===== src/rtl/grad_pulse_enc.sv =====
// Gradient-to-strobe burst encoder driving the stochastic weight-update accumulators.
// Define GRAD_PULSE_DETERMINISTIC_EN for error-diffusion strobes instead of the LFSR compare.
module grad_pulse_enc #(
    parameter int unsigned GRAD_WIDTH = 8,
    parameter int unsigned BURST_LEN  = 16,
    parameter logic [7:0]  LFSR_SEED  = 8'hA5
) (
    input  logic                             clk_in,
    input  logic                             rst_in,
    input  logic [GRAD_WIDTH-1:0]            grad_in,
    input  logic                             grad_valid_in,
    output logic                             grad_ready_out,
    input  logic                             abort_in,
    output logic [7:0]                       rnd_out,
    output logic                             prop_out,
    output logic                             inc_out,
    output logic                             busy_out,
    output logic                             done_out,
    output logic [$clog2(BURST_LEN+1)-1:0]   event_cnt_out
);

    localparam int unsigned     CntW    = $clog2(BURST_LEN + 1);
    localparam int unsigned     PShift  = 9 - GRAD_WIDTH;
    localparam logic [7:0]      SeedEff = (LFSR_SEED == 8'h00) ? 8'h01 : LFSR_SEED;
    localparam logic [CntW-1:0] LastCyc = CntW'(BURST_LEN - 1);

    typedef enum logic [1:0] {StIdle, StBurst, StDone} state_e;

    state_e                state_q, state_d;
    logic                  ready_q, ready_d;
    logic [7:0]            lfsr_q, lfsr_d;
    logic                  sign_q, sign_d;
    logic [7:0]            p_q, p_d;
    logic [CntW-1:0]       cyc_q, cyc_d;
    logic [CntW-1:0]       evt_q, evt_d;
    logic [CntW-1:0]       event_cnt_q, event_cnt_d;
    logic [GRAD_WIDTH-1:0] grad_abs;
    logic [GRAD_WIDTH-2:0] mag;
    logic [7:0]            p_new;
    logic                  hit;

    // Taps 8,6,5,4; a nonzero seed keeps the register out of the all-zero lock-up state.
    assign lfsr_d = {lfsr_q[6:0], lfsr_q[7] ^ lfsr_q[5] ^ lfsr_q[4] ^ lfsr_q[3]};

    // The most negative input has no positive twin, so its magnitude saturates.
    always_comb begin
        grad_abs = grad_in[GRAD_WIDTH-1] ? (~grad_in + GRAD_WIDTH'(1)) : grad_in;
        mag      = grad_abs[GRAD_WIDTH-1] ? {(GRAD_WIDTH-1){1'b1}} : grad_abs[GRAD_WIDTH-2:0];
        p_new    = 8'(mag) << PShift;
    end

`ifdef GRAD_PULSE_DETERMINISTIC_EN
    logic [7:0] phase_q, phase_d;
    logic [8:0] phase_sum;
    logic       handshake;

    assign handshake = (state_q == StIdle) & grad_valid_in & ready_q;
    assign phase_sum = {1'b0, phase_q} + {1'b0, p_q};
    assign hit       = phase_sum[8];

    always_comb begin
        phase_d = phase_q;
        if (handshake) begin
            phase_d = 8'h00;
        end else if (state_q == StBurst) begin
            phase_d = phase_sum[7:0];
        end
    end

    always_ff @(posedge clk_in or negedge rst_in) begin
        if (!rst_in) begin
            phase_q <= 8'h00;
        end else begin
            phase_q <= phase_d;
        end
    end
`else
    assign hit = (lfsr_q < p_q);
`endif

    always_comb begin
        state_d     = state_q;
        sign_d      = sign_q;
        p_d         = p_q;
        cyc_d       = cyc_q;
        evt_d       = evt_q;
        event_cnt_d = event_cnt_q;
        prop_out    = 1'b0;
        unique case (state_q)
            StIdle: begin
                if (grad_valid_in && ready_q) begin
                    state_d = StBurst;
                    sign_d  = grad_in[GRAD_WIDTH-1];
                    p_d     = p_new;
                    cyc_d   = '0;
                    evt_d   = '0;
                end
            end
            StBurst: begin
                prop_out = hit & ~abort_in;
                if (abort_in) begin
                    state_d = StIdle;
                end else begin
                    evt_d = evt_q + CntW'(prop_out);
                    cyc_d = cyc_q + CntW'(1);
                    if (cyc_q == LastCyc) begin
                        state_d     = StDone;
                        event_cnt_d = evt_d;
                    end
                end
            end
            StDone: state_d = StIdle;
            default: state_d = StIdle;
        endcase
        ready_d = (state_d == StIdle);
    end

    always_ff @(posedge clk_in or negedge rst_in) begin
        if (!rst_in) begin
            state_q     <= StIdle;
            ready_q     <= 1'b0;
            lfsr_q      <= SeedEff;
            sign_q      <= 1'b0;
            p_q         <= 8'h00;
            cyc_q       <= '0;
            evt_q       <= '0;
            event_cnt_q <= '0;
        end else begin
            state_q     <= state_d;
            ready_q     <= ready_d;
            lfsr_q      <= lfsr_d;
            sign_q      <= sign_d;
            p_q         <= p_d;
            cyc_q       <= cyc_d;
            evt_q       <= evt_d;
            event_cnt_q <= event_cnt_d;
        end
    end

    assign grad_ready_out = ready_q;
    assign rnd_out        = lfsr_q;
    assign inc_out        = prop_out & ~sign_q;
    assign busy_out       = (state_q == StBurst);
    assign done_out       = (state_q == StDone);
    assign event_cnt_out  = event_cnt_q;

endmodule


===== config.mk =====
export PLATFORM = asap7
export DESIGN_NAME = grad_pulse_enc
export DESIGN_NICKNAME = d
export VERILOG_FILES = /design/src/rtl/grad_pulse_enc.sv
export SDC_FILE = /design/constraint.sdc
export NUM_CORES = 1
export LEC_CHECK = 0
export ABC_CLOCK_PERIOD_IN_PS = 920
export BUFFER_PORTS_ARGS = -buffer_cell BUFx2_ASAP7_75t_R
export CORE_MARGIN = 1
export CORE_UTILIZATION = 45
export CORNER = WC
export CTS_CLUSTER_SIZE = 40
export DETAILED_ROUTE_END_ITERATION = 10
export GPL_TIMING_DRIVEN = 0
export PLACE_DENSITY_LB_ADDON = 0.15
export SLEW_MARGIN = 10
export SYNTH_ARGS = -nofsm -noshare
export SYNTH_HDL_FRONTEND = slang
export SYNTH_SLANG_ARGS = --single-unit
export TNS_END_PERCENT = 10

===== constraint.sdc =====
# times in ps, capacitances in fF
create_clock -name clk_in -period 920 [get_ports clk_in]
set_input_delay 46 -clock clk_in [delete_from_list [all_inputs] [get_ports clk_in]]
set_output_delay 46 -clock clk_in [all_outputs]
set_load 0.5 [all_outputs]

===== asap7_excerpts/config.mk =====
# Some lines of asap7/config.mk
# A value set with ?= is a default, which the design's own settings replace.
export DONT_USE_CELLS          = *x1p*_ASAP7* *xp*_ASAP7*
export DONT_USE_CELLS          += SDF* ICG*
export IO_PLACER_H             ?= M4
export IO_PLACER_V             ?= M5
export MIN_ROUTING_LAYER       ?= M2
export MIN_CLK_ROUTING_LAYER   ?= M4
export MAX_ROUTING_LAYER       ?= M7

===== asap7_excerpts/tech.lef =====
# Some lines of asap7/lef/asap7_tech_1x_201209.lef
LAYER M2
  TYPE ROUTING ;
  DIRECTION HORIZONTAL ;
  WIDTH 0.018 ;
  PITCH 0.045 0.036 ;
END M2
LAYER M3
  TYPE ROUTING ;
  DIRECTION VERTICAL ;
  PITCH 0.036 ;
  WIDTH 0.018 ;
END M3
LAYER M4
  TYPE ROUTING ;
  DIRECTION HORIZONTAL ;
  PITCH 0.048 ;
  WIDTH 0.024 ;
END M4
LAYER M5
  TYPE ROUTING ;
  DIRECTION VERTICAL ;
  PITCH 0.048 ;
  WIDTH 0.024 ;
END M5
LAYER M6
  TYPE ROUTING ;
  DIRECTION HORIZONTAL ;
  PITCH 0.064 ;
  WIDTH 0.032 ;
END M6
LAYER M7
  TYPE ROUTING ;
  DIRECTION VERTICAL ;
  PITCH 0.064 ;
  WIDTH 0.032 ;
  TYPE ROUTING ;
  DIRECTION VERTICAL ;
END M7
# Some lines of asap7/lef/asap7sc7p5t_28_R_1x_220121a.lef
SITE asap7sc7p5t
  CLASS CORE ;
  SIZE 0.054 BY 0.270 ;
END asap7sc7p5t

===== asap7_excerpts/setRC.tcl =====
# Some lines of asap7/setRC.tcl
# kohm/um and fF/um, for estimates until the routed wires are extracted.
set_layer_rc -layer M2 -resistance 4.62311E-02 -capacitance 1.84542E-01
set_layer_rc -layer M3 -resistance 3.63251E-02 -capacitance 1.53955E-01
set_layer_rc -layer M4 -resistance 2.03083E-02 -capacitance 1.89434E-01
set_layer_rc -layer M5 -resistance 1.93005E-02 -capacitance 1.71593E-01
set_layer_rc -layer M6 -resistance 1.18619E-02 -capacitance 1.76146E-01
set_layer_rc -layer M7 -resistance 1.25311E-02 -capacitance 1.47030E-01
set_wire_rc -signal -resistance 3.23151E-02 -capacitance 1.73323E-01
set_wire_rc -clock -resistance 5.13971E-02 -capacitance 1.44549E-01

===== asap7_excerpts/cells.lib =====
/* Parts of the Liberty data used for synthesis and timing (excerpt, values as in the source). It
   holds, for a selection of cell families, the type with the most total area after synthesis (run
   1). Some cells of the worst setup path after layout (run 1) are included. Delay tables are given
   for some arcs of that path, cut to the rows and columns near its slews and loads. Where several
   tables fit an arc's edges, the slowest sets its delay; tables that set no delay on this path are
   left out. All files have the units and conditions of the first. Other cells, attributes and
   tables are omitted. */
/* asap7/lib/NLDM/asap7sc7p5t_AO_RVT_SS_nldm_211120.lib.gz */
library (asap7sc7p5t_AO_RVT_SS_nldm_211120) {
  delay_model : table_lookup;
  capacitive_load_unit (1,ff);
  leakage_power_unit : "1pW";
  time_unit : "1ps";
  voltage_unit : "1V";
  nom_temperature : 100;
  nom_voltage : 0.63;
  operating_conditions (PVT_0P63V_100C) {
    process : 1;
    temperature : 100;
    voltage : 0.63;
  }
  lu_table_template (delay_template_7x7_x1) {
    variable_1 : input_net_transition;
    variable_2 : total_output_net_capacitance;
  }
  cell (AO221x1_ASAP7_75t_R) {
    area : 0.1458;
    pin (Y) {
      direction : output;
      function : "(A1 * A2) + (B1 * B2) + (C)";
      timing () {
        related_pin : "C";
        timing_sense : positive_unate;
        timing_type : combinational;
        when : "(A1 * !A2 * B1 * !B2)";
        cell_fall (delay_template_7x7_x1) {
          index_1 ("10, 20, 40");
          index_2 ("0.72, 1.44");
          values ( \
            "45.744, 51.2952", \
            "47.9478, 53.4969", \
            "52.3965, 57.9364" \
          );
        }
      }
    }
    pin (A1) {
      direction : input;
      capacitance : 0.437155;
    }
    pin (A2) {
      direction : input;
      capacitance : 0.404668;
    }
    pin (B1) {
      direction : input;
      capacitance : 0.483656;
    }
    pin (B2) {
      direction : input;
      capacitance : 0.451061;
    }
    pin (C) {
      direction : input;
      capacitance : 0.447895;
    }
  }
  cell (AOI22x1_ASAP7_75t_R) {
    area : 0.1458;
    leakage_power () {
      value : 2312.98;
    }
    pin (Y) {
      direction : output;
      function : "(!A1 * !B1) + (!A1 * !B2) + (!A2 * !B1) + (!A2 * !B2)";
    }
    pin (A1) {
      direction : input;
      capacitance : 0.987656;
    }
    pin (A2) {
      direction : input;
      capacitance : 1.12209;
    }
    pin (B1) {
      direction : input;
      capacitance : 0.901128;
    }
    pin (B2) {
      direction : input;
      capacitance : 1.03835;
    }
  }
}
/* asap7/lib/NLDM/asap7sc7p5t_INVBUF_RVT_SS_nldm_220122.lib.gz */
library (asap7sc7p5t_INVBUF_RVT_SS_nldm_211120) {
  lu_table_template (delay_template_7x7_x1) {
    variable_1 : input_net_transition;
    variable_2 : total_output_net_capacitance;
  }
  cell (BUFx2_ASAP7_75t_R) {
    area : 0.0729;
    pin (Y) {
      direction : output;
      function : "A";
      timing () {
        related_pin : "A";
        timing_sense : positive_unate;
        timing_type : combinational;
        cell_fall (delay_template_7x7_x1) {
          index_1 ("10, 20");
          index_2 ("1.44, 2.88");
          values ( \
            "29.3422, 33.9744", \
            "32.9584, 37.607" \
          );
        }
      }
    }
    pin (A) {
      direction : input;
      capacitance : 0.5065;
    }
  }
  cell (INVx1_ASAP7_75t_R) {
    area : 0.04374;
    leakage_power () {
      value : 707.158;
    }
    pin (Y) {
      direction : output;
      function : "!A";
    }
    pin (A) {
      direction : input;
      capacitance : 0.578766;
    }
  }
}
/* asap7/lib/NLDM/asap7sc7p5t_SEQ_RVT_SS_nldm_220123.lib */
library (asap7sc7p5t_SEQ_RVT_SS_nldm_220123) {
  cell (DFFASRHQNx1_ASAP7_75t_R) {
    area : 0.37908;
    leakage_power () {
      value : 4004.39;
    }
    pin (QN) {
      direction : output;
      function : "IQN";
    }
    pin (CLK) {
      direction : input;
      capacitance : 0.433982;
    }
    pin (D) {
      direction : input;
      capacitance : 0.527811;
    }
    pin (RESETN) {
      direction : input;
      capacitance : 0.704025;
    }
    pin (SETN) {
      direction : input;
      capacitance : 1.02641;
    }
    ff (IQN,IQNN) {
      clear : "!SETN";
      clocked_on : "CLK";
      next_state : "!D";
      preset : "!RESETN";
    }
  }
}
/* asap7/lib/NLDM/asap7sc7p5t_SIMPLE_RVT_SS_nldm_211120.lib.gz */
library (asap7sc7p5t_SIMPLE_RVT_SS_nldm_211120) {
  lu_table_template (delay_template_7x7_x1) {
    variable_1 : input_net_transition;
    variable_2 : total_output_net_capacitance;
  }
  cell (AND2x2_ASAP7_75t_R) {
    area : 0.08748;
    pin (Y) {
      direction : output;
      function : "(A * B)";
      timing () {
        related_pin : "B";
        timing_sense : positive_unate;
        timing_type : combinational;
        cell_fall (delay_template_7x7_x1) {
          index_1 ("40, 80, 160");
          index_2 ("1.44, 2.88");
          values ( \
            "40.9098, 45.5245", \
            "52.0512, 57.0897", \
            "67.3305, 72.7524" \
          );
        }
      }
    }
    pin (A) {
      direction : input;
      capacitance : 0.447496;
    }
    pin (B) {
      direction : input;
      capacitance : 0.490388;
    }
  }
  cell (XOR2x2_ASAP7_75t_R) {
    area : 0.16038;
    pin (Y) {
      direction : output;
      function : "(A * !B) + (!A * B)";
      timing () {
        related_pin : "A";
        timing_sense : positive_unate;
        timing_type : combinational;
        when : "!B";
        cell_fall (delay_template_7x7_x1) {
          index_1 ("40, 80, 160");
          index_2 ("1.44, 2.88, 5.76");
          values ( \
            "50.4115, 55.9178, 64.9187", \
            "61.8452, 67.5368, 76.4102", \
            "77.5574, 83.5765, 93.1046" \
          );
        }
      }
    }
    pin (A) {
      direction : input;
      capacitance : 0.847255;
    }
    pin (B) {
      direction : input;
      capacitance : 0.901156;
    }
  }
}

## Word level (Yosys, flattened, before mapping)

Index checks and enable logic that the tools add are counted.

- Add/subtract/negate cells: 3
- $lt $le $gt $ge: 1
- Eq/ne operators: 5
- Multiplexer cells: 12
- Bitwise logic cells: 8
- Reductions and logical operators: 7

Operator list:

| kind | number |
|---|---|
| 5-bit case mux with 2 select lines | 2 |
| 5-bit 2-to-1 mux | 3 |
| 8-bit by 1-bit adder with 8-bit output (second input constant) | 1 |
| 8-bit < comparator | 1 |
| 8-bit 2-to-1 mux | 1 |
| 8-bit NOT | 1 |
| 7-bit 2-to-1 mux | 1 |
| 2-bit 2-to-1 mux | 3 |
| 3-bit AND reduction | 2 |
| 5-bit by 1-bit adder with 5-bit output | 1 |
| 5-bit by 1-bit adder with 5-bit output (second input constant) | 1 |
| 5-bit by 4-bit equality test with 1-bit output (second input constant) | 1 |
| 2-bit zero test | 2 |
| 2-bit inequality test (second input constant) | 2 |
| 2-bit case mux with 2 select lines | 1 |
| 1-bit XOR | 3 |
| 1-bit bitwise AND | 2 |
| 2-bit by 1-bit equality test with 1-bit output (second input constant) | 1 |
| 2-bit equality test (second input constant) | 1 |
| 1-bit NOT | 2 |
| 2-bit AND reduction | 1 |
| 2-bit nonzero test | 1 |
| 1-bit logical AND | 1 |
| 1-bit 2-to-1 mux | 1 |

- Register bits: 34
- Input bits: 12
- Word-level logic and storage cells: 44

## Longest topological paths before layout

Gate-level depths: netlist (run 1).

- Depth in word-level cells: 5
- Gate-level depth with buffers: 8

## Worst setup path before layout (run 1)

Ideal clock, no wire load.

- Kind: flip-flop to flip-flop
- Start: register p_q[7]
- End: register evt_q[2]
- Data arrival time: 414.5 ps
- Data required time: 884.2 ps
- Path slack: 469.8 ps
- Cell stages (with the launch flop): 8
- Period minus slack after synthesis: 450.2 ps
- Path through: DFFASRHQNx1 > OR2x2 > AO221x1 > OA211x2 > AO22x2 > BUFx6f > NAND2x1 > AO221x1

- Longest elaborated chain between the ends: 5

Ends and longest elaborated chain:

| element | line | source |
|---|---|---|
| start, declared | 33 | `logic [7:0] p_q, p_d;` |
| start signal, assigned | 133 | `p_q <= p_d;` |
| 8-bit < comparator | 78 | `assign hit = (lfsr_q < p_q);` |
| 1-bit bitwise AND | 100 | `prop_out = hit & ~abort_in;` |
| 5-bit by 1-bit adder with 5-bit output | 104 | `evt_d = evt_q + CntW'(prop_out);` |
| 5-bit 2-to-1 mux | 101 | `if (abort_in) begin` |
| 5-bit case mux with 2 select lines | 89 | `unique case (state_q)` |
| end signal, assigned | 135 | `evt_q <= evt_d;` |
| end, declared | 35 | `logic [CntW-1:0] evt_q, evt_d;` |

No other way between the ends. The select of a mux whose other input is x is not followed.
A chain may end at the register's enable or synchronous reset.

## Worst setup path after layout (run 1)

- Start: register p_q[4]
- End: output prop_out

- Longest elaborated chain between the ends: 3

Ends and longest elaborated chain:

| element | line | source |
|---|---|---|
| 8-bit < comparator | 78 |  |
| 1-bit bitwise AND | 100 |  |
| 1-bit 2-to-1 mux | 89 |  |
| end, declared | 15 | `output logic prop_out,` |

No other way between the ends.

## Use of the excerpt's cells after synthesis (run 1)

Cells by type:

| cell | number | total area (sq um) |
|---|---|---|
| DFFASRHQNx1 | 34 | 12.889 |
| AOI22x1 | 9 | 1.312 |
| INVx1 | 30 | 1.312 |
| AND2x2 | 13 | 1.137 |
| BUFx2 | 12 | 0.875 |
| AO221x1 | 5 | 0.729 |
| XOR2x2 | 3 | 0.481 |
| types not in the excerpt (25) | 101 | 10.366 |
| total | 207 | 29.102 |

## Cell delays on the worst setup path of the routed design (run 1)

With extracted wires. A load is pins plus wire; the timer also models wire resistance, so a delay can differ from the table's value at that load.

- Kind: flip-flop to output port
- Clock arrival at the launching flip-flop: 75.1 ps

Arc by arc:

| cell | pins | edge in and out | wire delay to the input (ps) | slew at the input (ps) | load (fF) | arc delay (ps) | arrival at the output (ps) |
|---|---|---|---|---|---|---|---|
| DFFASRHQNx1 | CLK -> QN | rise -> fall | 0.0 | 45.1 | 3.95 | 125.3 | 200.4 |
| XOR2x2 | A -> Y | fall -> fall | 0.2 | 72.3 | 0.52 | 56.0 | 256.6 |
| AO221x1 | C -> Y | fall -> fall | 0.0 | 15.6 | 0.68 | 46.6 | 303.3 |
| AO21x1 | B -> Y | fall -> fall | 0.1 | 19.4 | 3.20 | 48.8 | 352.1 |
| AOI21x1 | A1 -> Y | fall -> rise | 0.2 | 40.5 | 1.75 | 29.3 | 381.6 |
| NOR2x1 | A -> Y | rise -> fall | 0.2 | 38.5 | 3.11 | 36.4 | 418.3 |
| AND2x2 | B -> Y | fall -> fall | 0.1 | 42.5 | 0.69 | 39.2 | 457.6 |
| BUFx2 | A -> Y | fall -> fall | 0.0 | 12.2 | 0.72 | 27.8 | 485.5 |

- Data arrival time: 485.5 ps
- Data required time: 874.0 ps
- Path slack: 388.5 ps

==> results summary, run 1 <==
The number of hold buffers added after CTS was 1. The count of warnings emitted by yosys is 1. The run finished with clean final reports. Setup repair after global routing left no endpoint under its margin. The mapped netlist covers 29.1 um^2.

The final hold violation count is 0. The final worst clock skew is 8.65 ps. The share of the clock period used by the worst path after layout is 57.8%. The number of cell instances on the worst register-to-register path came out at 8.

The number of sinks driven by the clock tree came out at 34. The HPWL after detailed placement came out at around 370 um. The number of input and output port buffers inserted is 28. The final global-route overflow total came out at 0. The launch point of the worst reg-to-reg path is state_q[1].

In this run, synthesis produced a sequential element count of 34. The setup violation total in the final timing report is 0. The number of max-slew violations in the final report came out at 0. The weighted congestion reported at the end of routability-driven placement came out at 0.523. In this run, post-CTS repair resized a total of 0 instances. The worst setup path is of the reg2out kind.

The H-tree was split into 2 levels. The core outline area came out at 62.6 um^2. The total of fill cells in the finished design came out at 378. The y dimension of the die came out at roughly 10 um.

The master cell of the clock root buffer is BUFx2. The delay of the slowest cell on the worst path came out at 125 ps. The die outline area is approximately 100 um^2. The average vias per placed instance is 5.98. The floorplan step set the die width to around 10 um. The count of antenna-violating nets left after detailed routing came out at 0. The initial core utilization came out at 46.5%.

The number of clock buffers added by TritonCTS is 5. The number of antenna diodes in the final layout is 0. The internal power contribution is 0.0000681 W. After detailed routing, the average wire length per cell comes to 1.48 um. The clock-pin transition on the worst setup and hold timing paths came out at 52 ps. The max-capacitance violation count came out at 0. The share of total power consumed by net switching came out at approximately 37%. The capturing element type of the critical path is a primary output.

After layout, the design draws a total of 0.000110 W. The total power divided by cell area is 3120 mW/mm^2. The endpoint of the worst register-to-register path is event_cnt_out[4]. Registers are responsible for 42.5% of the overall power.

The setup slack on the worst flop-to-flop path is between 400 and 500 ps. The maximum number of pins on one net before global-route repair is 35. The critical path data required time came out at 874 ps.

Sequential cells were found to cover 44.3% of the synthesized design area. The global-route usage over all layers came out at 6.37%. The worst-case IR drop observed on VDD is 779 uV.

The final layout contains 288 nets. The first-pass GRT wire length is 829 um. The class of the tightest hold or removal check is in2async. The maximum root-to-sink buffer count came out at 2.

The via count of the first global-routing pass is between 1500 and 2000. The average cell area after synthesis is roughly 0.14 um^2. The final cell area excluding filler cells came out at 35.2 um^2.

The cell family contributing the most delay on the critical path is flip-flops. Of the total power, combinational logic draws 36.7%. After the first detailed-routing iteration, the DRC count stood at 40.

The cell count after synthesis came out at 207. The first TritonRoute pass finished after 4 iterations. The total DRC errors in the routed layout came out at 0. TritonCTS built the clock tree. The number of rows in the core area came out at 29. The signal on the critical path passes through XOR2x2 > AO221x1 > AO21x1 > AOI21x1 > NOR2x1 > AND2x2 > BUFx2. The count of unique library cells instantiated by Yosys is 32. The largest total area in the synthesized netlist belongs to DFFASRHQNx1. During I/O placement, the number of pins put on the boundary was 30. Compared with the post-synthesis result, the final layout area differs by 20.8%. The part of the power in the clock network came out at 20.8%. The category of the worst setup path launch point is a flop. The later pin in the worst-skew pair is clocked with a latency of 78 ps.

Once the clock tree was built, the setup fixing pass inserted 0 buffers. The cell with the largest stage delay on the worst path is DFFASRHQNx1. The buffers plus inverters on the worst setup path is 1. The minimum period implied by the final worst setup slack is 532 ps.

Summed over all failing endpoints, the final setup total negative slack is 0 ps. The leakage power total came out at 358 nW. Data on the critical path arrives at its endpoint at 486 ps.

The total routed wirelength came out at 495 um. The net switching power came out at about 0.00004 W. The achievable frequency came out at 1880 MHz. The number of vias in the routed layout came out at 2004. Yosys attributes the largest share of cell area to DFFASRHQNx1 (44%), AOI22x1 (4.5%), INVx1 (4.5%). The maximum fanout along the worst path is 4. The worst slew slack as a fraction of its limit is 25.9%. After detailed placement, the total cell area comes to 34.3 um^2. The synthesized design devotes to its leading area cell type 44.3% of total area. At the pin with the least slew margin, the transition time is 237 ps. The fraction of layout instances using a drive strength above 1 is 35.0%.
==> through the flow <==
step           std cells  utilization (%)  setup WS, ps  hold slack, ps
2_1_floorplan        240                -           470            3.16
3_3_place_gp         326             54.8           448            72.5
3_5_place_dp         326             54.8           446            74.5
4_1_cts              335             56.2           388            7.67
5_1_grt              335             56.2           368            4.87
6_report             335             56.2           388            4.50
==> worst max path at each step <==
stage	start	to	slack [ps]	cells after the start
after global placement	p_q[7]	evt_q[2]	448	7
final	p_q[4]	prop_out	388	7
after detailed placement	p_q[7]	evt_q[2]	446	7
after CTS	p_q[4]	prop_out	388	7
after floorplan	p_q[7]	evt_q[2]	470	7
after global routing	p_q[4]	prop_out	368	7
==> flip-flops by register name, indices dropped and copies added (netlist names) <==
register / cells
state_q: 2
rnd_out: 8
sign_q: 1
evt_q: 5
grad_ready_out: 1
cyc_q: 5
p_q: 7
event_cnt_out: 5
==> logic make-up after synthesis <==
group	synth area share [%]
AOI/OAI and AO/OA	22.4
xor gates and xnor gates	5.51
buffers and inverters	9.32
DFF	44.3
other	0.150
and+or+nand+nor	18.3
==> cell type report <==
| type | instances | area [um^2] | area share (%) |
|---|---|---|---|
| Multi-Input combinational cell | 123 | 13.5 | 38.3 |
| Sequential cell | 34 | 12.9 | 36.6 |
| Timing Repair Buffer | 29 | 2.11 | 6.01 |
| Tap cell | 58 | 1.69 | 4.81 |
| Inverter | 35 | 1.60 | 4.56 |
| Tie cell | 34 | 1.49 | 4.23 |
| Buffer | 14 | 1.11 | 3.15 |
| Clock buffer | 8 | 0.816 | 2.32 |
==> cell usage after synthesis <==
cell type	number
AO21x1	14
NOR2x1	6
AND2x2	13
OR4x1	4
BUFx6f	1
OR2x2	3
OA211x2	5
AOI221x1	2
AND3x2	1
DFFASRHQNx1	34
OR3x1	9
NAND2x1	9
OA22x2	1
BUFx2	12
OAI22x1	1
AND4x1	5
AND3x1	8
AO32x1	1
OA21x2	7
AOI22x1	9
OAI21x1	4
XOR2x2	3
AOI21x1	3
AOI211x1	1
BUFx3	1
INVx2	5
TIEHIx1	1
AO221x1	5
XNOR2x2	7
INVx1	30
AND5x1	1
AO22x2	1
==> layer usage <==
layer / global-route usage (%) / wire length, um
M7: 0 / 0
M6: 0 / 0
M5: 2.64 / 17
M4: 2.29 / 42
M3: 11.5 / 224
M2: 15.0 / 210
==> power groups by stage <==
| stage | Sequential (W) | Clock [W] | Combinational (W) |
|---|---|---|---|
| floorplan | 0.0000461 | 0 | 0.0000340 |
| global placement | 0.0000473 | 0 | 0.0000399 |
| detailed placement | 0.0000474 | 0 | 0.0000403 |
| CTS | 0.0000465 | 0.0000230 | 0.0000404 |
| global route | 0.0000473 | 0.0000240 | 0.0000425 |
| finish | 0.0000465 | 0.0000228 | 0.0000402 |
==> layout by cell type (no fill, tap or decap), types with 5 or more instances in the layout <==
cell | netlist | routed
OA21x2 | 7 | 7
BUFx2 | 12 | 47
AO221x1 | 5 | 5
AOI22x1 | 9 | 9
OR3x1 | 9 | 9
INVx1 | 30 | 30
XNOR2x2 | 7 | 7
DFFASRHQNx1 | 34 | 34
AND3x1 | 8 | 8
AO21x1 | 14 | 14
NOR2x1 | 6 | 6
OA211x2 | 5 | 5
INVx2 | 5 | 5
AND4x1 | 5 | 5
TIEHIx1 | 1 | 34
NAND2x1 | 9 | 9
AND2x2 | 13 | 13
No activity file was read; power rests on OpenSTA's default activity.
==> inputs of run 2 (changes only) <==
ABC_CLOCK_PERIOD_IN_PS = 431   (was 920)
clock period = 431 ps   (was 920 ps; I/O delays follow)
==> run 2 against run 1 <==
Compared with the run above:
- largest power group unchanged
- cell count grew 4.5%
- utilization grew 2.0 points
- clock power grew 63%
- the run now ends with setup timing unresolved
- global-route usage grew 0.21 points
- count of clock-buffer cells in the layout shrank 2
- routed wire length grew 1.6%
- non-clock buffer count grew 17
- critical path depth is the same
- power grew 110%
- sequential power grew 110%
- design area grew 3.5%
- combinational power grew 130%
- critical endpoint is now event_cnt_out[1]
==> results summary, run 2 (same netlist as run 1, synthesis figures left out) <==
The capturing element type of the critical path is a flop. The clock-pin transition on the worst setup and hold timing paths was 46 ps (-6 ps). The endpoint arrival time on the critical path was 512 ps (+27 ps). The weighted congestion reported at the end of routability-driven placement came to 0.530 (+1.3%).

TritonCTS built the clock tree. The part of the power in the clock network is 16.3% (-4.5 points). The total DRC errors in the routed layout is 0 (unchanged). The y dimension of the die came out at 10.0 um (unchanged). The die span in x came out at 10.0 um (unchanged). The achievable frequency is 2160 MHz.

The max-capacitance violation count came out at 0 (unchanged). The clock insertion delay at the later pin of the skew report is 75 ps (-3 ps). The via count of the first global-routing pass is 1906 (+2.9%). The final hold violation count came out at 0 (unchanged). The final reports fail on setup timing. The share of the core filled with cells in the final layout was 58.2% (+2.0 points). The worst slew slack as a fraction of its limit was 26.9% (+1.0 points). The synthesis-to-layout area growth came out at 25.0%. The boundary pin count is 30 (unchanged). The number of max-slew violations in the final report came out at 0 (unchanged). STA classifies the critical path startpoint as a flop.

The average vias per placed instance is 5.88 (-1.7%). The run finished, with violations left. The portion of total power attributed to combinational logic came out at 41.1% (+4.4 points). The maximum fanout along the worst path came out at 9 (+5). The minimum setup slack after placement is -37.4 ps (-484 ps). The worst hold path belongs to the class in2async. The setup violation total in the final timing report came out at 9 (+9). The first-pass GRT wire length is 849 um (+2.4%). The minimum period implied by the final worst setup slack is 463 ps. The fraction of layout instances using a drive strength above 1 is 39.7% (+4.7 points). The number of input and output port buffers inserted came to 28 (unchanged). The number of sinks driven by the clock tree came out at 34 (unchanged). The initial core utilization came out at 46.5% (unchanged). The critical path data required time is 480 ps (-394 ps). The layout net count came out at 305 (+5.9%). The internal power contribution came out at 0.000140 W (+110%). The wire length per cell after detailed routing came out at 1.44 um (-2.7%). The final non-filler cell total came to 350 (+4.5%). The maximum root-to-sink buffer count came out at 2 (unchanged).

The count of antenna-violating nets left after detailed routing is 0 (unchanged). The number of vias in the routed layout was 2058 (+2.7%). The leakage power total is 380 nW (+6.1%).

The total of fill cells in the finished design came out at 381 (+0.79%). The core outline area came out at 62.6 um^2 (unchanged). The share of total power in sequential cells is 42.6% (about the same). The worst-margin pin slew came to 234 ps (-3.34 ps). The smallest setup slack after layout is -32.1 ps (-421 ps).

The net switching power came out at 0.0000872 W (+110%). The final worst clock skew is 7.29 ps (-1.36 ps). In the layout the commonest cells are BUFx2 (60), DFFASRHQNx1 (34), TIEHIx1 (34). The share of total power consumed by net switching was 38.3% (+0.83 points). The DRC violation total after the first TritonRoute iteration is 52 (+30%).

Setup repair after global routing could not meet its margin everywhere. The global-route usage over all layers came to 6.58% (+0.21 points). The setup TNS is -194 ps (-194 ps). The global-route track usage on M2 came to 15.4% (+0.37 points). The delay of the slowest cell on the worst path came out at 128 ps (+3 ps). The maximum vdd drop is 1870 uV (+140%).

The number of levels the H-tree was split into is 2 (unchanged). The worst setup path category is reg2reg. The fraction of M3 tracks used by global routing came out at 12.1% (+0.60 points). On the critical path, the stage with the largest delay is an instance of DFFASRHQNx1. The CTS buffer count is 5 (unchanged). The total power divided by cell area came to 6250 mW/mm^2 (+100%).

The number of search-and-repair iterations in the first detailed-routing pass came out at 3 (-1). The master cell of the clock root buffer is BUFx2. The number of rows in the core area came out at 29 (unchanged). The library cell used most frequently in the layout, excluding fill and tap cells, is BUFx2.

The buffers plus inverters on the worst setup path came out at 1 (unchanged). The final global-route overflow total came to 0 (unchanged). The HPWL after detailed placement is 368 um (-0.78%). The layer with the highest usage after global routing is M2.

The maximum number of pins on one net before global-route repair is 35 (unchanged). The flip-flop count of the largest register after layout is 8 (unchanged). The share of the clock period used by the worst path after layout came out at 107%.

The total routed wirelength came to 503 um (+1.6%). The antenna diode count came to 0 (unchanged). The M4 routing resource usage after global routing was 2.69% (+0.41 points). The cell count after placement is 326 (unchanged).

The final hold slack came out at 4.93 ps (+0.431 ps). Walking the worst path, the cells encountered are OR2x2 > AO221x1 > OA211x2 > AO22x2 > BUFx6f > XNOR2x2 > AO21x1. The die outline area came to 101 um^2 (unchanged). The kind of cell with the highest combined delay along the critical path is compound AO/OA/AOI/OAI gates.
[run 2: cell types whose count changed in the layout (fill, tap and decap cells not counted), sizes merged]
cell  change
BUF      +15
[run 2: repair_timing]
item                                    in CTS  in global routing
resized for setup                            4                  5
endpoints found under the hold margin       37                  1
hold buffers                                 8                  1
pin swaps                                    8                  8
endpoints found under the setup margin      15                 13
setup buffers                                7                  2
[run 2: metrics by stage]
step,area [um^2],power (W)
floorplan,30.5,0.000171
global placement,34.3,0.000186
detailed placement,34.3,0.000186
CTS,36.1,0.000228
global route,36.4,0.000238
finish,36.4,0.000228
[run 2: power by group through the flow]
stage               Combinational (W)   Clock, W  Sequential [W]
finish                      0.0000936  0.0000371       0.0000969
CTS                         0.0000934  0.0000381       0.0000969
detailed placement          0.0000854          0        0.000101
floorplan                   0.0000723          0       0.0000984
global placement            0.0000851          0        0.000101
global route                0.0000995  0.0000404       0.0000984
[run 2: layout make-up]
| type | count | area (um^2) | area share, % |
|---|---|---|---|
| multi-input cells | 123 | 13.6 | 37.4 |
| flip-flops and latches | 34 | 12.9 | 35.4 |
| repair buffers | 46 | 3.38 | 9.29 |
| well taps | 58 | 1.69 | 4.65 |
| inverters | 35 | 1.62 | 4.45 |
| tie cells | 34 | 1.49 | 4.09 |
| plain buffers | 14 | 1.18 | 3.25 |
| clock buffers | 6 | 0.539 | 1.48 |
[run 2: path summary, 6_finish.rpt]
check                            from  slack, ps          endpoint  cells after the start
setup / recovery           rnd_out[7]        -32  event_cnt_out[1]                      7
hold / removal                 rst_in          5  event_cnt_out[2]                      2
setup reg to reg           rnd_out[7]        -32  event_cnt_out[1]                      7
hold reg to reg            rnd_out[0]         73        rnd_out[1]                      1
max in group asynchronous      rst_in        319        rnd_out[2]                      2
min in group clk_in        grad_in[2]         11            p_q[3]                      4
[run 2: metal layers]
metal	vias to the layer above	share of wire, %	wire length (um)
M6	0	0	0
M7	-	0	0
M3	72	46	233
M2	1140	42	213
M4	13	8.2	41
M5	0	3.0	15
M1	833	-	-
==> inputs of run 3 (changes only) <==
ABC_AREA = 1   (was not set)
==> run 3 against run 2 <==
Compared with the run above:
- the run still ends with setup timing unresolved
- power is 0.84% higher
- via count is 12% lower
- sequential power is 2.6% lower
- first-iteration DRC count is 60% lower
- count of clock-buffer cells in the layout is 1 higher
- routed wire length is 15% lower
- fmax is 6.2% higher
- cell count is 4.9% lower
- non-clock buffer count is 5 lower
- utilization is 0.93 points higher
- critical endpoint is now evt_q[4]
==> results summary, run 3 <==
The run finished, with violations left. The global-route usage over all layers is 5.90% (-0.68 points). The number of synthesized register bits is 34 (unchanged). The largest total area in the synthesized netlist belongs to DFFASRHQNx1. In this run the clock root is driven by a BUFx2. The total DRC errors in the routed layout was 0 (unchanged). The fraction of layout instances using a drive strength above 1 came out at 35.0% (-4.7 points).

The final worst clock skew is 7.92 ps (+0.633 ps). The first-pass GRT wire length is 741 um (-13%). The share of flip-flops with an asynchronous set or reset after synthesis was 100% (unchanged).

The boundary pin count came out at 30 (unchanged). The area after detailed placement came out at 33.2 um^2 (-3.2%). The total power after layout is 0.000229 W (+0.84%). The max-capacitance violation count came out at 0 (unchanged). The maximum fanout along the worst path is 3 (-6).

The library cell used most frequently in the layout, excluding fill and tap cells, is BUFx2. The sequential cell area fraction in the yosys report is 46.0% (+1.8 points). The count of unique library cells instantiated by Yosys is 34 (+6.3%). The endpoint arrival time on the critical path is 482 ps (-30 ps). The portion of total power attributed to combinational logic is 43.7% (+2.6 points). The total of fill cells in the finished design is 336 (-12%). The worst slew slack as a fraction of its limit came out at 25.4% (-1.5 points).

The critical path data required time is 477 ps (-3 ps). The number of rows in the core area was 28 (-3.4%). The die outline area was 97.8 um^2 (-3.0%). The cell count after placement came to 310 (-4.9%). TritonCTS built the clock tree. The simple logic cell fraction of the synthesized area was 17.9% (-0.42 points). The worst-margin pin slew is 239 ps (+4.83 ps). The total power divided by cell area came to 6560 mW/mm^2 (+4.9%). The number of input and output port buffers inserted is 29 (+3.6%). The synthesis-to-layout area growth was 24.9% (about the same). The checks that failed: setup timing.

The number of levels the H-tree was split into came to 2 (unchanged). The number of max-slew violations in the final report came out at 0 (unchanged). The final hold violation count came out at 0 (unchanged). The antenna diode count came out at 0 (unchanged).

The min-delay analysis places its worst path in the category in2async. The leakage power total is 357 nW (-6.0%). The achievable frequency came out at 2290 MHz (+6.2%). The launch point of the worst reg-to-reg path is rnd_out[5]. The arithmetic-cell share of the synthesized area counting full adders, half adders and majority gates is 0% (unchanged). The cell area after synthesis is 28.0 um^2 (-3.8%). The flip-flop count of the largest register after layout is 8 (unchanged). The layout net count is 289 (-5.2%).

The maximum number of pins on one net before global-route repair is 35 (unchanged). The HPWL after detailed placement is 327 um (-11%). The clock-pin transition on the worst setup and hold timing paths came out at 47 ps (about the same). Among all cell types in the netlist, the one instantiated most often is INVx1. The main combinational cell family by area after synthesis is simple AND/OR/NAND/NOR gates. The minimum period implied by the final worst setup slack is 436 ps (-27.0 ps).

The wire length per cell after detailed routing is 1.28 um (-11%). In the layout the commonest cells are BUFx2 (55), INVx1 (39), DFFASRHQNx1 (34), TIEHIx1 (34), NOR2x1 (16). The gate count after technology mapping came out at 192 (-7.2%). The complex-gate fraction of the synthesized area is 17.0% (-5.4 points). The worst setup path is launched from a flop. The number of cell instances on the worst register-to-register path came out at 9 (+2). The endpoint identified for the worst register-to-register timing path is evt_q[4]. The initial core utilization came to 47.3% (+0.79 points).

The average cell area after synthesis is 0.146 um^2 (+3.7%). The minimum setup slack after placement is -5.41 ps (+31.9 ps). The number of sinks driven by the clock tree is 34 (unchanged).

The share of total power in sequential cells is 41.1% (-1.5 points). The core outline area came out at 59.2 um^2 (-5.4%). The weighted congestion reported at the end of routability-driven placement came out at 0.513 (-3.2%). The count of warnings emitted by yosys came out at 1 (unchanged).

The final cell area excluding filler cells came out at 35.0 um^2 (-3.9%). The CTS buffer count came out at 5 (unchanged). The total routed wirelength came out at 427 um (-15%). The maximum vdd drop was 1490 uV (-20%). The share of the synthesized area in the top cell type came to 46.0% (+1.8 points). The final global-route overflow total is 0 (unchanged). The DRC violation total after the first TritonRoute iteration was 21 (-60%). For this run, the leading register cell type out of synthesis is DFFASRHQNx1. In the synthesized netlist, the cells that appear most often are INVx1 (39), DFFASRHQNx1 (34), NOR2x1 (17). The post-synthesis xor/xnor area fraction is 8.18% (+2.7 points). The number of vias in the routed layout came out at 1805 (-12%). After synthesis, the cell types taking the most area are DFFASRHQNx1 (46%), XOR2x2 (6.3%), INVx1 (6.1%). The share of total power consumed by net switching is 39.5% (+1.2 points). The number of search-and-repair iterations in the first detailed-routing pass came out at 2 (-1). The worst setup path is of the reg2reg kind.

The maximum root-to-sink buffer count came out at 2 (unchanged). The y dimension of the die came out at 9.89 um (-1.5%). The net switching power is 0.0000907 W (+4.0%). The share of the clock period used by the worst path after layout is 101% (-6.3 points). The die span in x came out at 9.89 um (-1.5%). The via count of the first global-routing pass came to 1703 (-11%). The average vias per placed instance was 5.42 (-7.8%). The share of the core filled with cells in the final layout came out at 59.1% (+0.93 points). The clock insertion delay at the later pin of the skew report is 75 ps (about the same). Setup repair after global routing could not meet its margin everywhere. The part of the power in the clock network came to 15.2% (-1.1 points). The count of antenna-violating nets left after detailed routing is 0 (unchanged). The internal power contribution was 0.000138 W (-1.1%). The capturing element type of the critical path is a flop. The smallest setup slack after layout is -5.15 ps (+27.0 ps).

The setup slack on the worst flop-to-flop path came out at -5 ps (+27 ps). The final non-filler cell total came out at 333 (-4.9%). The setup violation total in the final timing report came to 3 (-6).
## run 3: cell count changes after synthesis, sizes merged, moves of 5 or more
cell,previous run,this run
AND2,13,4
NAND2,9,15
INV,35,44
OR3,9,0
OA21,7,2
OAI22,1,6
AO221,5,0
AO21,14,6
NOR2,6,20
XOR2,3,14
XNOR2,7,0
## run 3: worst max-delay path: stages (launching register included)
cell and delay [ps]:
DFFASRHQNx1 122, XOR2x2 67, NOR2x2 19, NAND2x2 19, NOR2x2 21, BUFx2 35
NOR3x1 26, NAND3x1 31, XOR2x1 47, OAI21x1 20
## run 3: timing repair
item | 4_1_cts | 5_1_grt
cloned | 0 | 0
resized for setup | 3 | 0
setup buffers | 6 | 4
setup endpoints to repair | 6 | 7
hold endpoints to repair | 35 | 0
pin swaps | 7 | 4
hold buffers | 6 | 0
## run 3: worst max path at each step
stage                           from        to  slack (ps)
after floorplan           rnd_out[7]  evt_q[2]          23
after global placement    rnd_out[7]  evt_q[2]          -2
after detailed placement  rnd_out[7]  evt_q[2]          -5
after CTS                 rnd_out[5]   inc_out         -23
after global routing      rnd_out[5]   inc_out         -23
final                     rnd_out[5]  evt_q[4]          -5
## run 3: power by group through the flow
stage / Clock (W) / Combinational, W / Sequential, W
6_report: 0.0000349 / 0.000100 / 0.0000944
5_1_grt: 0.0000381 / 0.000106 / 0.0000959
4_1_cts: 0.0000356 / 0.0000994 / 0.0000945
3_5_place_dp: 0 / 0.0000931 / 0.0000977
3_3_place_gp: 0 / 0.0000926 / 0.0000974
2_1_floorplan: 0 / 0.0000808 / 0.0000954
## run 3: logic make-up after synthesis
logic type,after synthesis
other cells,1
compound gates,39
buf+inv,54
flops,34
simple gates,50
xor+xnor,14
## run 3: per-layer routing
metal	vias up	wire length, um	track usage, %
M5	0	18	2.67
M2	1004	176	13.6
M7	-	0	0
M3	64	196	10.5
M6	0	0	0
M4	19	36	2.32
M1	718	-	-
## run 3: cell type report
class                           count  area (um^2)  area share (%)
Tie cell                           34         1.49            4.25
Buffer                             10        0.889            2.54
Tap cell                           56         1.63            4.67
Clock buffer                        7        0.510            1.46
Sequential cell                    34         12.9            36.8
Multi-Input combinational cell    103         12.1            34.7
Inverter                           44         2.10            6.00
Timing Repair Buffer               45         3.34            9.55
## run 3: per-stage QoR
| stage | hold WS, ps | setup TNS (ps) |
|---|---|---|
| after detailed placement | 68.5 | -6.82 |
| final | 5.71 | -12.3 |
| after floorplan | -21.3 | 0 |
| after global routing | 0.830 | -122 |
| after global placement | 67.7 | -2.31 |
| after CTS | 4.78 | -46.3 |
